## src/rtl/speaker_control.sv

```systemverilog
`timescale 1ns/1ps
// speaker_control: stereo I2S transmitter for the Pmod I2S DAC.
// Derives MCLK (clk/4), SCK (clk/16) and LRCK (clk/512) from a free-running
// 9-bit counter. It latches one attenuated stereo sample per frame and shifts
// it out MSB-first with the standard I2S one-bit delay.
// Optional feature macro: SPK_SOFTMUTE_EN. When it is defined, mute ramps the
// attenuation one step every RAMP_FRAMES frames. When it is undefined, mute
// switches hard between full level and silence on the next frame.
module speaker_control #(
  parameter int RAMP_FRAMES = 64
) (
  input  logic        clk,
  input  logic        rst_n,
  input  logic [15:0] audio_in_left,
  input  logic [15:0] audio_in_right,
  input  logic        mute,
  output logic        audio_mclk,
  output logic        audio_lrck,
  output logic        audio_sck,
  output logic        audio_sdin,
  output logic        sample_tick,
  output logic        muted
);

  localparam int          DATA_W    = 16;
  localparam logic [4:0]  ATTEN_MAX = 5'd16;
  localparam logic [8:0]  CNT_LAST  = 9'd511;

  if (RAMP_FRAMES < 1 || RAMP_FRAMES > 1023) begin : g_ramp_range_bad
    $error("speaker_control: RAMP_FRAMES must be in 1..1023");
  end

  // Arithmetic right shift by the attenuation amount; 16 or more means silence.
  function automatic logic signed [DATA_W-1:0] attenuate(
    input logic signed [DATA_W-1:0] x,
    input logic [4:0]               sh
  );
    if (sh >= ATTEN_MAX) begin
      return '0;
    end
    return x >>> sh;
  endfunction

  logic [8:0]               cnt;
  logic [31:0]              sr;
  logic [4:0]               atten;
  logic [4:0]               atten_nxt;
  logic                     frame_edge;
  logic                     bit_edge;
  logic signed [DATA_W-1:0] l_att;
  logic signed [DATA_W-1:0] r_att;

  // The frame-latch edge is the 511 -> 0 wrap. Every other SCK falling edge is a bit edge.
  assign frame_edge = (cnt == CNT_LAST);
  assign bit_edge   = (cnt[3:0] == 4'hF) && !frame_edge;

  // The clock outputs are plain counter taps, so they are glitch-free registered bits.
  assign audio_mclk = cnt[1];
  assign audio_sck  = cnt[3];
  assign audio_lrck = cnt[8];

  assign muted = (atten == ATTEN_MAX);

  // The words loaded on the latch edge use the attenuation that takes effect on
  // that same edge, so a mute shows up in the very next frame.
  assign l_att = attenuate($signed(audio_in_left),  atten_nxt);
  assign r_att = attenuate($signed(audio_in_right), atten_nxt);

`ifdef SPK_SOFTMUTE_EN
  localparam logic [9:0] RAMP_LAST = 10'(RAMP_FRAMES - 1);

  logic [9:0] ramp_cnt;
  logic [9:0] ramp_nxt;
  logic       mute_prev;

  // Ramp scheduler: a level change of mute restarts the frame count. Otherwise
  // atten moves one step toward its target every RAMP_FRAMES frames.
  always_comb begin
    atten_nxt = atten;
    ramp_nxt  = ramp_cnt;
    if (mute != mute_prev) begin
      ramp_nxt = '0;
    end else if (ramp_cnt >= RAMP_LAST) begin
      ramp_nxt = '0;
      if (mute && atten != ATTEN_MAX) begin
        atten_nxt = atten + 5'd1;
      end else if (!mute && atten != 5'd0) begin
        atten_nxt = atten - 5'd1;
      end
    end else begin
      ramp_nxt = ramp_cnt + 10'd1;
    end
  end

  // Ramp state advances only on frame-latch edges.
  always_ff @(posedge clk or negedge rst_n) begin
    if (!rst_n) begin
      ramp_cnt  <= '0;
      mute_prev <= 1'b0;
    end else if (frame_edge) begin
      ramp_cnt  <= ramp_nxt;
      mute_prev <= mute;
    end
  end
`else
  // Hard mute: full silence or full level, chosen at each frame latch.
  always_comb begin
    atten_nxt = mute ? ATTEN_MAX : 5'd0;
  end
`endif

  // Free-running frame counter, wraps 511 -> 0.
  always_ff @(posedge clk or negedge rst_n) begin
    if (!rst_n) begin
      cnt <= '0;
    end else begin
      cnt <= cnt + 9'd1;
    end
  end

  // Attenuation level is committed only on frame-latch edges.
  always_ff @(posedge clk or negedge rst_n) begin
    if (!rst_n) begin
      atten <= '0;
    end else if (frame_edge) begin
      atten <= atten_nxt;
    end
  end

  // Shift register and serial output. On the latch edge the previous frame's
  // last bit (R0) goes out as the new word loads, which gives the I2S one-bit delay.
  always_ff @(posedge clk or negedge rst_n) begin
    if (!rst_n) begin
      sr         <= '0;
      audio_sdin <= 1'b0;
    end else if (frame_edge) begin
      audio_sdin <= sr[31];
      sr         <= {l_att, r_att};
    end else if (bit_edge) begin
      audio_sdin <= sr[31];
      sr         <= {sr[30:0], 1'b0};
    end
  end

  // One-clk strobe marking the frame latch for upstream sample producers.
  always_ff @(posedge clk or negedge rst_n) begin
    if (!rst_n) begin
      sample_tick <= 1'b0;
    end else begin
      sample_tick <= frame_edge;
    end
  end

endmodule
```

## config.mk

```make
export PLATFORM = asap7
export DESIGN_NAME = speaker_control
export DESIGN_NICKNAME = d
export VERILOG_FILES = /design/src/rtl/speaker_control.sv
export SDC_FILE = /design/constraint.sdc
export NUM_CORES = 1
export LEC_CHECK = 0
export ABC_AREA = 1
export BUFFER_PORTS_ARGS = -buffer_cell BUFx4_ASAP7_75t_R
export CAP_MARGIN = 0
export CORE_AREA = 1.5 1.5 10.1 10.3
export CORNER = TC
export CTS_BUF_LIST = BUFx16f_ASAP7_75t_R
export DETAILED_ROUTE_END_ITERATION = 8
export DIE_AREA = 0 0 11.6 11.8
export GPL_ROUTABILITY_DRIVEN = 0
export PLACE_DENSITY = 0.76
export SETUP_SLACK_MARGIN = 20.0
export SLEW_MARGIN = 40
export SYNTH_ARGS = -nofsm -noshare
export SYNTH_HDL_FRONTEND = slang
export SYNTH_SLANG_ARGS = --single-unit
```

## constraint.sdc

```tcl
# times in ps, capacitances in fF
create_clock -name clk -period 350 [get_ports clk]
set_input_delay 52.5 -clock clk [delete_from_list [all_inputs] [get_ports clk]]
set_output_delay 52.5 -clock clk [all_outputs]
set_load 1 [all_outputs]
```

## asap7_excerpts/config.mk

```make
# Some lines of asap7/config.mk
# The design's config.mk overrides what is set with ?=.
export DONT_USE_CELLS          = *x1p*_ASAP7* *xp*_ASAP7*
export DONT_USE_CELLS          += SDF* ICG*
export IO_PLACER_H             ?= M4
export IO_PLACER_V             ?= M5
export MIN_ROUTING_LAYER       ?= M2
export MIN_CLK_ROUTING_LAYER   ?= M4
export MAX_ROUTING_LAYER       ?= M7
```

## asap7_excerpts/tech.lef

```lef
# Some lines of asap7/lef/asap7_tech_1x_201209.lef
LAYER M2
  TYPE ROUTING ;
  DIRECTION HORIZONTAL ;
  WIDTH 0.018 ;
  PITCH 0.045 0.036 ;
END M2
LAYER M3
  TYPE ROUTING ;
  DIRECTION VERTICAL ;
  PITCH 0.036 ;
  WIDTH 0.018 ;
END M3
LAYER M4
  TYPE ROUTING ;
  DIRECTION HORIZONTAL ;
  PITCH 0.048 ;
  WIDTH 0.024 ;
END M4
LAYER M5
  TYPE ROUTING ;
  DIRECTION VERTICAL ;
  PITCH 0.048 ;
  WIDTH 0.024 ;
END M5
LAYER M6
  TYPE ROUTING ;
  DIRECTION HORIZONTAL ;
  PITCH 0.064 ;
  WIDTH 0.032 ;
END M6
LAYER M7
  TYPE ROUTING ;
  DIRECTION VERTICAL ;
  PITCH 0.064 ;
  WIDTH 0.032 ;
  TYPE ROUTING ;
  DIRECTION VERTICAL ;
END M7
# Some lines of asap7/lef/asap7sc7p5t_28_R_1x_220121a.lef
SITE asap7sc7p5t
  CLASS CORE ;
  SIZE 0.054 BY 0.270 ;
END asap7sc7p5t
```

## asap7_excerpts/setRC.tcl

```tcl
# Some lines of asap7/setRC.tcl
# Resistance in kohm and capacitance in fF, per um of wire. Final timing uses extracted values instead.
set_layer_rc -layer M2 -resistance 4.62311E-02 -capacitance 1.84542E-01
set_layer_rc -layer M3 -resistance 3.63251E-02 -capacitance 1.53955E-01
set_layer_rc -layer M4 -resistance 2.03083E-02 -capacitance 1.89434E-01
set_layer_rc -layer M5 -resistance 1.93005E-02 -capacitance 1.71593E-01
set_layer_rc -layer M6 -resistance 1.18619E-02 -capacitance 1.76146E-01
set_layer_rc -layer M7 -resistance 1.25311E-02 -capacitance 1.47030E-01
set_wire_rc -signal -resistance 3.23151E-02 -capacitance 1.73323E-01
set_wire_rc -clock -resistance 5.13971E-02 -capacitance 1.44549E-01
```

## asap7_excerpts/cells.lib

```liberty
/* Excerpt of the cell library that the flow read, with its values unchanged. Cells: for some kinds
   of gate, the type with the most instances after synthesis of run 1. It also covers part of the
   worst setup path after layout of run 1. Delay tables are given for some arcs of that path. The
   other tables are samples, cut to their first index points. All files have the units and
   conditions of the first. Everything else is left out. */
/* asap7/lib/NLDM/asap7sc7p5t_INVBUF_RVT_TT_nldm_220122.lib.gz */
library (asap7sc7p5t_INVBUF_RVT_TT_nldm_211120) {
  delay_model : table_lookup;
  capacitive_load_unit (1,ff);
  leakage_power_unit : "1pW";
  time_unit : "1ps";
  voltage_unit : "1V";
  nom_temperature : 25;
  nom_voltage : 0.7;
  operating_conditions (PVT_0P7V_25C) {
    process : 1;
    temperature : 25;
    voltage : 0.7;
  }
  cell (INVx1_ASAP7_75t_R) {
    area : 0.04374;
    leakage_power () {
      value : 51.1588;
    }
    pin (Y) {
      direction : output;
      function : "!A";
    }
    pin (A) {
      direction : input;
      capacitance : 0.619928;
      rise_capacitance : 0.619928;
      fall_capacitance : 0.619647;
    }
  }
}
/* asap7/lib/NLDM/asap7sc7p5t_OA_RVT_TT_nldm_211120.lib.gz */
library (asap7sc7p5t_OA_RVT_TT_nldm_211120) {
  lu_table_template (delay_template_7x7_x1) {
    variable_1 : input_net_transition;
    variable_2 : total_output_net_capacitance;
  }
  cell (OAI21x1_ASAP7_75t_R) {
    area : 0.11664;
    leakage_power () {
      value : 140.085;
    }
    pin (Y) {
      direction : output;
      function : "(!A1 * !A2) + (!B)";
      timing () {
        related_pin : "A1";
        timing_sense : negative_unate;
        timing_type : combinational;
        cell_rise (delay_template_7x7_x1) {
          index_1 ("5, 10, 20, 40, 80, 160, 320");
          index_2 ("0.72, 1.44, 2.88, 5.76, 11.52, 23.04, 46.08");
          values ( \
            "10.3316, 13.1814, 18.8372, 30.0249, 52.3277, 96.8692, 185.869", \
            "11.8486, 14.727, 20.4185, 31.5702, 53.9106, 98.4307, 187.404", \
            "14.9952, 18.023, 23.7343, 34.8714, 57.1136, 101.681, 190.586", \
            "19.4931, 23.4895, 30.292, 41.7025, 63.7443, 108.134, 197.146", \
            "25.6414, 30.8957, 39.9554, 54.438, 77.4349, 121.961, 210.727", \
            "34.0132, 41.0289, 53.0984, 72.1754, 102.44, 149.52, 238.686", \
            "46.4748, 55.475, 71.1027, 96.6761, 136.315, 198.535, 293.891" \
          );
        }
      }
    }
    pin (A1) {
      direction : input;
      capacitance : 1.1124;
      rise_capacitance : 1.1124;
      fall_capacitance : 1.09705;
    }
    pin (A2) {
      direction : input;
      capacitance : 0.952497;
      rise_capacitance : 0.952497;
      fall_capacitance : 0.952422;
    }
    pin (B) {
      direction : input;
      capacitance : 1.25069;
      rise_capacitance : 1.24855;
      fall_capacitance : 1.25069;
    }
  }
}
/* asap7/lib/NLDM/asap7sc7p5t_SEQ_RVT_TT_nldm_220123.lib */
library (asap7sc7p5t_SEQ_RVT_TT_nldm_220123) {
  power_lut_template (passive_power_template_7x1) {
    variable_1 : input_transition_time;
  }
  cell (DFFASRHQNx1_ASAP7_75t_R) {
    area : 0.37908;
    leakage_power () {
      value : 288.555;
    }
    pin (QN) {
      direction : output;
      function : "IQN";
    }
    pin (CLK) {
      direction : input;
      capacitance : 0.462899;
      rise_capacitance : 0.462899;
      fall_capacitance : 0.461096;
      internal_power () {
        when : "(!D * !RESETN * !SETN * !QN)";
        rise_power (passive_power_template_7x1) {
          index_1 ("5, 10, 20");
          values ( \
            "0.267014, 0.264108, 0.259228" \
          );
        }
      }
    }
    pin (D) {
      direction : input;
      capacitance : 0.561679;
      rise_capacitance : 0.561679;
      fall_capacitance : 0.558755;
    }
    pin (RESETN) {
      direction : input;
      capacitance : 0.73979;
      rise_capacitance : 0.73979;
      fall_capacitance : 0.737324;
    }
    pin (SETN) {
      direction : input;
      capacitance : 1.07945;
      rise_capacitance : 1.07724;
      fall_capacitance : 1.07945;
    }
    ff (IQN,IQNN) {
      clear : "!SETN";
      clocked_on : "CLK";
      next_state : "!D";
      preset : "!RESETN";
    }
  }
}
/* asap7/lib/NLDM/asap7sc7p5t_SIMPLE_RVT_TT_nldm_211120.lib.gz */
library (asap7sc7p5t_SIMPLE_RVT_TT_nldm_211120) {
  lu_table_template (delay_template_7x7_x1) {
    variable_1 : input_net_transition;
    variable_2 : total_output_net_capacitance;
  }
  cell (AND2x2_ASAP7_75t_R) {
    area : 0.08748;
    leakage_power () {
      value : 149.786;
    }
    pin (Y) {
      direction : output;
      function : "(A * B)";
    }
    pin (A) {
      direction : input;
      capacitance : 0.483326;
      rise_capacitance : 0.483326;
      fall_capacitance : 0.470103;
    }
    pin (B) {
      direction : input;
      capacitance : 0.526322;
      rise_capacitance : 0.526025;
      fall_capacitance : 0.526322;
    }
  }
  cell (NOR2x1_ASAP7_75t_R) {
    area : 0.08748;
    leakage_power () {
      value : 82.0628;
    }
    pin (Y) {
      direction : output;
      function : "(!A * !B)";
    }
    pin (A) {
      direction : input;
      capacitance : 1.00136;
      rise_capacitance : 0.963743;
      fall_capacitance : 1.00136;
    }
    pin (B) {
      direction : input;
      capacitance : 1.01718;
      rise_capacitance : 1.01718;
      fall_capacitance : 1.01471;
    }
  }
  cell (NOR2x2_ASAP7_75t_R) {
    area : 0.1458;
    pin (Y) {
      direction : output;
      function : "(!A * !B)";
      timing () {
        related_pin : "B";
        timing_sense : negative_unate;
        timing_type : combinational;
        cell_fall (delay_template_7x7_x1) {
          index_1 ("5, 10, 20, 40, 80, 160, 320");
          index_2 ("1.44, 2.88, 5.76, 11.52, 23.04, 46.08, 92.16");
          values ( \
            "7.57852, 10.0167, 14.8267, 24.2517, 43.0262, 80.4816, 155.398", \
            "9.17407, 11.6296, 16.5004, 25.9813, 44.7766, 82.1907, 157.094", \
            "11.8038, 14.945, 20.0166, 29.4381, 48.2054, 85.619, 160.568", \
            "15.4181, 19.7415, 26.3428, 36.6075, 55.2911, 92.6431, 167.442", \
            "20.3562, 26.1443, 35.2838, 48.8873, 69.9344, 107.437, 181.927", \
            "27.1927, 35.0518, 47.4939, 66.1956, 94.2054, 136.107, 210.979", \
            "36.7279, 47.3142, 63.9741, 89.743, 127.333, 184.934, 269.099" \
          );
        }
      }
    }
    pin (A) {
      direction : input;
      capacitance : 1.93079;
      rise_capacitance : 1.86264;
      fall_capacitance : 1.93079;
    }
    pin (B) {
      direction : input;
      capacitance : 2.05083;
      rise_capacitance : 2.05083;
      fall_capacitance : 2.04352;
    }
  }
}
```

# --- The excerpt's cells in the synthesized netlist of run 1 ---
synth_cells_by_type:
  columns: ["lib_cell", "count", "total_area_um2"]
  rows:
  - ["OAI21x1", 62, 7.232]
  - ["DFFASRHQNx1", 44, 16.680]
  - ["INVx1", 42, 1.837]
  - ["NOR2x1", 36, 3.149]
  - ["AND2x2", 32, 2.799]
  - ["NOR2x2", 3, 0.437]
  - ["types not in the excerpt (12)", 68, 6.794]
  - ["total", 287, 38.929]

# --- Slew, load and delay along the final worst setup path of run 1 ---
# With extracted wires. A load is pins plus wire; the timer also models wire resistance, so a delay can differ from the table's value at that load.
layout_launch:
  path_kind: "reg2reg"
  launch_clk_at_ps: 41.0
layout_path_arcs:
  columns: ["lib_cell", "arc", "edge_in_out", "input_wire_delay_ps", "in_slew_ps", "fanout", "load_fF", "cell_delay_ps", "t_out_ps"]
  rows:
  - ["DFFASRHQNx1", "CLK -> QN", "rise -> rise", 0.0, 11.7, 3, 3.93, 72.3, 113.3]
  - ["NOR2x2", "B -> Y", "rise -> fall", 0.3, 49.5, 2, 2.68, 20.5, 134.1]
  - ["NAND2x2", "A -> Y", "fall -> rise", 0.2, 22.4, 8, 10.19, 34.0, 168.3]
  - ["NOR2x2", "A -> Y", "rise -> fall", 0.6, 53.9, 3, 4.40, 28.0, 196.9]
  - ["NAND2x2", "B -> Y", "fall -> rise", 0.3, 30.1, 11, 12.48, 39.5, 236.7]
  - ["BUFx3", "A -> Y", "rise -> rise", 0.9, 66.2, 9, 10.80, 43.0, 280.6]
  - ["NOR2x1", "B -> Y", "rise -> fall", 2.3, 39.4, 1, 1.40, 19.1, 302.0]
  - ["OAI21x1", "A1 -> Y", "fall -> rise", 0.1, 19.6, 1, 0.71, 14.8, 317.0]
layout_path_end:
  t_arrival_ps: 317.0
  t_required_ps: 371.3
  slack_ps: 54.2

==> results of run 1 <==
## how the worst max path moves through the flow
| stage | cells after the start | to | from |
|---|---|---|---|
| floorplan | 7 | sr[12] | cnt[0] |
| global placement | 7 | sr[25] | cnt[3] |
| detailed placement | 7 | sr[11] | cnt[1] |
| CTS | 7 | sr[24] | cnt[1] |
| global route | 7 | sr[24] | cnt[3] |
| finish | 7 | sr[11] | cnt[0] |
## flip-flops by register name (all words and copies together), names as in the netlist
signal and cells:
sr 32, cnt 9, atten 1, audio_sdin 1, sample_tick 1
## power by group
part	internal [W]	leakage [nW]	switching, W	total (W)
logic	0.0000137	29.5	0.0000119	0.0000256
registers	0.000115	8.35	0	0.000115
clock network	0.000101	2.74	0.0000601	0.000161
total	0.000230	40.6	0.0000720	0.000302
## critical path, stage by stage (launching register included)
cell and delay [ps]:
DFFASRHQNx1 72, NOR2x2 21, NAND2x2 34, NOR2x2 28
NAND2x2 39, BUFx3 43, NOR2x1 19, OAI21x1 15
## placed cells by master (no fill, tap or decap), types with 4 or more instances in the layout
cell	synthesis	layout
OAI21x1	62	62
DFFASRHQNx1	44	44
TIEHIx1	1	44
INVx1	42	41
BUFx4	0	40
NOR2x1	36	36
AND2x2	32	32
AO21x1	32	32
XOR2x2	7	7
BUFx16f	0	5
NAND2x1	4	4
BUFx3	1	4
## area by class of cell
class / instances / area (µm²) / area share, %
inverter: 42 / 1.852 / 3.873
clock inverter: 3 / 0.1895 / 0.3965
multi-input combinational: 182 / 18.82 / 39.37
tap: 64 / 1.866 / 3.904
tie: 44 / 1.925 / 4.026
timing repair buffer: 47 / 4.870 / 10.19
sequential: 44 / 16.68 / 34.89
clock buffer: 5 / 1.604 / 3.355
## metrics by stage
stage	util (%)	total power, W	setup WS [ps]	hold WS (ps)	instance area, µm²
floorplan	-	0.0001299	94.73	31.34	40.81
global placement	62.03	0.0001433	62.26	55.59	46.01
detailed placement	62.03	0.0001433	52.81	56.55	46.01
CTS	64.45	0.0003031	55.55	33.73	47.81
global route	64.45	0.0003099	43.99	30.56	47.81
finish	64.45	0.0003024	54.22	25.89	47.81
## layer usage
metal / share of wire, % / GRT usage (%)
M2: 39 / 14.77
M3: 47 / 12.36
M4: 10 / 2.546
M5: 2.9 / 1.668
M6: 0 / 0
M7: 0 / 0
## kinds of logic (layout without fill, tap and decap cells)
group                  after synthesis  after routing  share of synthesized area, %
AO/OA/AOI/OAI                       97             97                         26.67
AND/OR/NAND/NOR                     78             78                         18.80
buffers and inverters               60             97                         8.689
flip-flops                          44             44                         42.85
XOR/XNOR                             7              7                         2.884
other                                1             44                        0.1124
==> impl_metrics.tcl, run 1 <==
set metrics [dict create \
    area.growth.synth_to_final_pct 22.81 \
    grt_pass1_vias 2418 \
    tightest_slew_ps 118.7 \
    path_class "reg -> reg" \
    power.leakage_nw 40.61 \
    hold_path_class "in -> async" \
    num-fill-cells 419 \
    required_ps 371 \
    cap_violations 0 \
    io_buffers 40 \
    antennaDiodeCount 0 \
    wl_m4_um 71 \
    min_period_over_period_pct 84.51 \
    period_minus_slack_ps 295.8 \
    cts.sinks 44 \
    viasPerCell 6.035 \
    p_per_area_mw_per_mm2 6325 \
    critical_path_arrival_ps 317 \
    synth.largest_area_cell "DFFASRHQNx1" \
    yosysSeqAreaShare_pct 42.85 \
    crit_path_end_kind "flop" \
    finalHoldViolCount 0 \
    yosysMostFrequentCell "OAI21x1" \
    cp_max_fo 11 \
    clk_pin_slew_ps 12 \
    nNetsFinal 401 \
    ys.flop_type "DFFASRHQNx1" \
    drt-initial-drc-count 47 \
    worst-r2r-setup-slack_ps 54 \
    worstReg2RegEnd "sr[11]" \
    fmax_mhz 3381 \
    drive_above_1_share_pct 27.79 \
    die_area_um2 136.9 \
    critPathLaunchType "flop" \
    async_flop_share_pct 100.0 \
    ys.warnings.count 1 \
    place_hpwl_um 491.3 \
    final_cell_count_no_fill 431 \
    netlist_top_cells_count "OAI21x1, DFFASRHQNx1, INVx1, NOR2x1" \
    core_area_um2 74.18 \
    cts-resized-gates 0 \
    synth_cell_types 18 \
    drt-wirelength-per-cell_um 1.599 \
    cts_tree "built" \
    htreeDepth 2 \
    outcome "finished clean" \
    cts_buffer_depth 2 \
    drt_first_pass_iters 3 \
    clkLatencyLatePin_ps 41 \
    setup_violations 0 \
    netlist_area_um2 38.93 \
    rr_worst_depth 7 \
    slew_headroom_pct 62.90 \
    die_width_um 11.60 \
    synth.avg_cell_area_um2 0.1356 \
    ys_ff_latch 44 \
    ant_nets 0 \
    place_inst 423 \
    wl_m3_um 327 \
    die_y_um 11.80 \
    synth.area.top_cells "DFFASRHQNx1, OAI21x1, NOR2x1, AND2x2, AO21x1" \
    grt_pass1_wl_um 1146 \
    vias 2601 \
    totalWireLength_um 689 \
    grt.total_usage_pct 6.394 \
    tns_ps 0 \
    cts_hold_buf 0 \
    initial_core_util_pct 52.48 \
    drcViolationCount 0 \
    io-pin-count 41 \
    r2r_start "cnt[0]" \
    synth_cells 287 \
    final.setup_skew_ps 2.916 \
    rsz0062_at_grt "false" \
    postCtsSetupBuffers 0 \
    netlist.area_leader.share_pct 42.85 \
    cts_root_buffer "BUFx16f" \
    grt_max_degree 45 \
    cts_buffers 5 \
    final_max_slew_viol_count 0 \
    row_count 32 \
    ir_worst_vdd_mv 2.480 \
    overflow 0 \
    wl_m2_um 269 \
]
Note: power is estimated with default switching activity, not from simulation.
==> run 2, diff against run 1 <==
ABC_AREA = 0   (was 1)
clock period = 240 ps   (was 350 ps; I/O delays follow)
==> run 2 against run 1 <==
  * Count of clock-buffer cells in the layout is the same
  * Synthesized area is 5.2% lower
  * Maximum frequency up 27%
  * Via count stayed put
  * Worst setup slack worse by 47 ps
  * Synthesized cell count shrank 20%
  * Combinational power grew 37%
  * Clock skew shrank 0.17 ps
  * Register-to-register slack worse by 47 ps
  * Critical path depth decreased by 3
  * Flip-flop and latch count unchanged
  * Critical path type unchanged
  * Largest cell class is now flip-flops and latches
==> impl_metrics.tcl, run 2 <==
set metrics [dict create \
    ys.warnings.count 1 \
    mostFrequentLayoutCells "DFFASRHQNx1, TIEHIx1, INVx1" \
    row_count 32 \
    critPathMaxStageDelay_ps 66 \
    nNetsFinal 352 \
    critPathLaunchType "flop" \
    die_width_um 11.60 \
    min_period_over_period_pct 96.82 \
    tns_ps 0 \
    ys.flop_type "DFFASRHQNx1" \
    crit_slowest_cell "DFFASRHQNx1" \
    crit_start "cnt[3]" \
    drive_above_1_share_pct 28.93 \
    regMostFlops "sr" \
    initial_core_util_pct 49.76 \
    clk_pin_slew_ps 12 \
    netlist_top_cells_count "DFFASRHQNx1, INVx1, AOI211x1, AND3x1, AO221x1" \
    power.leakage_nw 34.47 \
    yosys.area_share.simple_pct 11.93 \
    synth-compound-area-share_pct 28.52 \
    die_area_um2 136.9 \
    grt_pass1_vias 2476 \
    hold_path_class "in -> async" \
    critical_path_arrival_ps 254 \
    cap_violations 0 \
    antennaDiodeCount 0 \
    r2r_start "cnt[3]" \
    yosysSeqAreaShare_pct 45.18 \
    yosysMostFrequentCell "DFFASRHQNx1" \
    htreeDepth 2 \
    ys_ff_latch 44 \
    ir_worst_vdd_mv 4.204 \
    rsz0062_at_grt "true" \
    reg.largest.list "sr: 32 flops, cnt: 9 flops" \
    viasPerCell 6.809 \
    fmax_mhz 4303 \
    finalHoldViolCount 0 \
    synth.largest_area_cell "DFFASRHQNx1" \
    cts_buffer_depth 2 \
    core_area_um2 74.18 \
    synth.area.top_cells "DFFASRHQNx1, AOI211x1, AO221x1, AND3x1, INVx1" \
    outcome "finished clean" \
    period_minus_slack_ps 232.4 \
    cts_buffers 5 \
    tightest_slew_ps 111.1 \
    slew_headroom_pct 65.27 \
    wl_m2_um 262 \
    cts.sinks 44 \
    cts_root_buffer "BUFx16f" \
    synth_comb_area_leader "compound AO/OA/AOI/OAI gates" \
    vias 2601 \
    drt_first_pass_iters 4 \
    crit_chain "OR4x2 -> BUFx12f -> AOI211x1 -> AO221x2" \
    clkLatencyLatePin_ps 41 \
    die_y_um 11.80 \
    cts_tree "built" \
    grt_pass1_wl_um 1184 \
    place_hpwl_um 478.6 \
    async_flop_share_pct 100.0 \
    cp_max_fo 22 \
    synth_xor_area_share_pct 3.081 \
    final.setup_skew_ps 2.744 \
    p_per_area_mw_per_mm2 8412 \
    overflow 0 \
    synthAdderAreaFrac_pct 0 \
    setup_violations 0 \
    drt-wirelength-per-cell_um 1.890 \
    totalWireLength_um 722 \
    utilization_pct 63.03 \
    routed.top_layer "M5" \
    drt-initial-drc-count 109 \
    grt_max_degree 45 \
    wl_m4_um 72 \
    area.growth.synth_to_final_pct 26.66 \
    synth_cells 229 \
    largest_register_ffs 32 \
    netlist_area_um2 36.92 \
    io_buffers 40 \
    path_class "reg -> reg" \
    drcViolationCount 0 \
    required_ps 262 \
    synth_cell_types 26 \
    num-fill-cells 361 \
    netlist.area_leader.share_pct 45.18 \
    synth.avg_cell_area_um2 0.1612 \
    final_max_slew_viol_count 0 \
    io-pin-count 41 \
    grt.total_usage_pct 6.561 \
    ant_nets 0 \
    wl_m3_um 357 \
    crit_path_end_kind "flop" \
]
-- run 2: cell types whose count changed in the layout (fill, tap and decap cells not counted), moves of 30 or more --
cell / delta
OAI21x1: -61
AOI211x1: +31
AND2x2: -31
AO21x1: -32
AND3x1: +30
NOR2x1: -33
-- run 2: power by group --
| part | switching (W) | internal, W |
|---|---|---|
| clock network | 0.0000883 | 0.000148 |
| registers | 0 | 0.000122 |
| logic | 0.0000164 | 0.0000186 |
| total | 0.000105 | 0.000289 |
-- run 2: metal layers --
metal  global-route usage, %  up-vias
M7                         0        -
M2                     14.74     1450
M3                     12.81      170
M1                         -      957
M5                     2.062        0
M6                         0        0
M4                     2.575       24
-- run 2: layout make-up --
class	count	area [µm²]	area share, %
Timing Repair Buffer	62	6.546	14.00
Multi-Input combinational cell	119	16.15	34.55
Inverter	41	1.793	3.835
Clock buffer	5	1.604	3.430
Sequential cell	44	16.68	35.67
Clock inverter	3	0.1895	0.4054
Tap cell	64	1.866	3.991
Tie cell	44	1.925	4.116
-- run 2: final timing paths --
| path | end | slack (ps) | cells past startpoint |
|---|---|---|---|
| min in group clk | sr[0] | 31 | 2 |
| max | sr[27] | 8 | 4 |
| max reg2reg | sr[27] | 8 | 4 |
| max in group asynchronous | sr[8] | 197 | 1 |
| min reg2reg | audio_sdin | 70 | 2 |
| min | sr[17] | 11 | 1 |
-- run 2: critical path, delay by kind of cell, from the launching register on --
kind	cells	cell delay (ps)
flops	1	66
buf+inv	1	31
compound gates	2	43
simple gates	1	64
-- run 2: cells by family after synthesis --
kind of cell              after synthesis
buffers and inverters                  65
AOI/OAI and AO/OA                      66
DFF                                    44
and+or+nand+nor                        46
other                                   1
xor gates and xnor gates                7
-- run 2: repair_timing --
action                                  4_1_cts  5_1_grt
setup buffers                                 3        0
cloned                                        1        0
resized for setup                            11        2
pin swaps                                     3        1
hold buffers                                  0        0
endpoints found under the setup margin       37       36
-- run 2: metrics by stage --
| step | instances | hold WS [ps] | area [µm²] | setup slack (ps) | total power [W] |
|---|---|---|---|---|---|
| 2_1_floorplan | 272 | 14.84 | 38.80 | 2.175 | 0.0001391 |
| 3_3_place_gp | 370 | 60.47 | 44.16 | 7.888 | 0.0001595 |
| 3_5_place_dp | 370 | 61.13 | 44.16 | 5.582 | 0.0001595 |
| 4_1_cts | 382 | 16.89 | 46.64 | 12.89 | 0.0003942 |
| 5_1_grt | 382 | 13.05 | 46.76 | 0.8577 | 0.0004035 |
| 6_report | 382 | 11.36 | 46.76 | 7.626 | 0.0003933 |
==> run 3, diff against run 2 <==
CTS_CLUSTER_DIAMETER = 10   (was default)
REMOVE_ABC_BUFFERS = 1   (was default)
==> run 3 against run 2 <==
  * Sequential share of layout area rose by 0.16 points
  * Worst setup slack gained 3.6 ps
  * Sequential power hardly changed
  * Non-clock buffer count down 2
  * Clock skew about the same
==> impl_metrics.tcl, run 3 (synthesis gave the netlist of run 2 again) <==
set metrics [dict create \
    hold_path_class "in -> async" \
    fmax_mhz 4372 \
    largest_register_ffs 32 \
    utilization_pct 62.76 \
    path_class "reg -> reg" \
    setup_violations 0 \
    multi_input_area_um2 16.14 \
    antennaDiodeCount 0 \
    cts_root_buffer "BUFx16f" \
    area.growth.synth_to_final_pct 26.10 \
    num-fill-cells 366 \
    power.leakage_nw 34.16 \
    p_comb_share_pct 9.0 \
    row_count 32 \
    cts_buffers 5 \
    tightest_slew_ps 119.1 \
    dpl_cell_area_um2 44.16 \
    cp_max_fo 12 \
    clkLatencyLatePin_ps 40 \
    clk_pin_slew_ps 11 \
    io_buffers 40 \
    crit_chain "OR4x2 -> BUFx10 -> AOI211x1 -> AO221x1" \
    drt-initial-drc-count 69 \
    min_period_over_period_pct 95.31 \
    drcViolationCount 0 \
    cell_internal_pwr_w 0.0002870 \
    grt_max_degree 48 \
    p_per_area_mw_per_mm2 8334 \
    required_ps 262 \
    grt_pass1_vias 2313 \
    viasPerCell 6.839 \
    overflow 0 \
    critical_path_arrival_ps 250 \
    critPathLaunchType "flop" \
    place_inst 368 \
    p_seq_share_pct 31.6 \
    htreeDepth 2 \
    die_width_um 11.60 \
    slew_headroom_pct 62.77 \
    place_ws_ps 8.848 \
    cts_buffer_depth 2 \
    core_area_um2 74.18 \
    grt_pass1_wl_um 1158 \
    pwr-share-clk_pct 59.4 \
    crit_slowest_cell "OR4x2" \
    cts_tree "built" \
    grt.total_usage_pct 6.445 \
    regMostFlops "sr" \
    initial_core_util_pct 49.76 \
    outcome "finished clean" \
    p_sw_w 0.0001010 \
    totalWireLength_um 736 \
    final.setup_skew_ps 2.716 \
    postLayoutCellArea_um2 46.55 \
    nNetsFinal 350 \
    reg.largest.list "sr: 32 flops, cnt: 9 flops" \
    vias 2592 \
    regArea_um2 16.68 \
    period_minus_slack_ps 228.7 \
    final_cell_count_no_fill 379 \
    tns_ps 0 \
    die_area_um2 136.9 \
    setup_ws_ps 11.25 \
    final_max_slew_viol_count 0 \
    crit_path_end_kind "flop" \
    mostFrequentLayoutCells "DFFASRHQNx1, TIEHIx1, INVx1, BUFx4, AOI211x1" \
    drt_first_pass_iters 3 \
    rsz0062_at_grt "true" \
    cap_violations 0 \
    drive_above_1_share_pct 28.25 \
    die_y_um 11.80 \
    drt-wirelength-per-cell_um 1.942 \
    io-pin-count 41 \
    critPathMaxStageDelay_ps 65 \
    ant_nets 0 \
    ir_worst_vdd_mv 3.450 \
    finalHoldViolCount 0 \
    swShare_pct 26.03 \
    place_hpwl_um 463.5 \
    cts.sinks 44 \
]
==> run 3: cell count changes in the layout (fill, tap and decap cells not counted), sizes merged <==
cell and change:
INV -1, BUF -2
==> run 3: routing by layer <==
metal | share of wire, % | routed length [µm] | vias up | global-route usage (%)
M1 | - | - | 953 | -
M2 | 35 | 260 | 1434 | 14.62
M3 | 49 | 364 | 175 | 12.99
M4 | 10 | 76 | 30 | 1.794
M5 | 4.6 | 34 | 0 | 2.062
M6 | 0 | 0 | 0 | 0
M7 | 0 | 0 | - | 0
==> run 3: stage by stage <==
step / hold slack [ps] / power [W]
after global placement: 60.98 / 0.0001595
final: 11.18 / 0.0003880
after detailed placement: 61.68 / 0.0001595
after CTS: 18.33 / 0.0003879
after floorplan: 14.84 / 0.0001384
after global routing: 11.87 / 0.0003973
==> run 3: timing repair <==
action	CTS	global route
endpoints found under the setup margin	34	36
cloned	0	3
hold buffers	0	0
setup buffers	0	1
pin swaps	3	6
resized for setup	2	9
==> run 3: worst paths after layout <==
| path | startpoint | to | slack, ps | cells after the start |
|---|---|---|---|---|
| setup / recovery | cnt[0] | sr[15] | 11 | 4 |
| hold / removal | rst_n | sr[21] | 11 | 1 |
| setup reg to reg | cnt[0] | sr[15] | 11 | 4 |
| hold reg to reg | audio_sdin | audio_sdin | 72 | 2 |
| max in group asynchronous | rst_n | sr[17] | 194 | 1 |
| min in group clk | audio_in_right[0] | sr[0] | 31 | 2 |
==> run 3: power groups by stage <==
| stage | registers (W) | logic, W | clock network (W) |
|---|---|---|---|
| 2_1_floorplan | 0.000125 | 0.0000136 | 0 |
| 3_3_place_gp | 0.000125 | 0.0000347 | 0 |
| 3_5_place_dp | 0.000125 | 0.0000347 | 0 |
| 4_1_cts | 0.000122 | 0.0000350 | 0.000231 |
| 5_1_grt | 0.000122 | 0.0000369 | 0.000238 |
| 6_report | 0.000122 | 0.0000351 | 0.000231 |
==> run 3: area by class of cell <==
class	count	area share, %
flip-flops and latches	44	35.83
multi-input cells	119	34.67
repair buffers	60	13.81
tie cells	44	4.134
well taps	64	4.009
inverters	41	3.852
clock buffers	5	3.445
clock inverters	2	0.2505
==> run 3: worst max-delay path, delay by kind of cell, from the launching register on <==
kind / cells / cell delay, ps
AOI/OAI and AO/OA: 2 / 40
buffers and inverters: 1 / 36
DFF: 1 / 64
and+or+nand+nor: 1 / 65
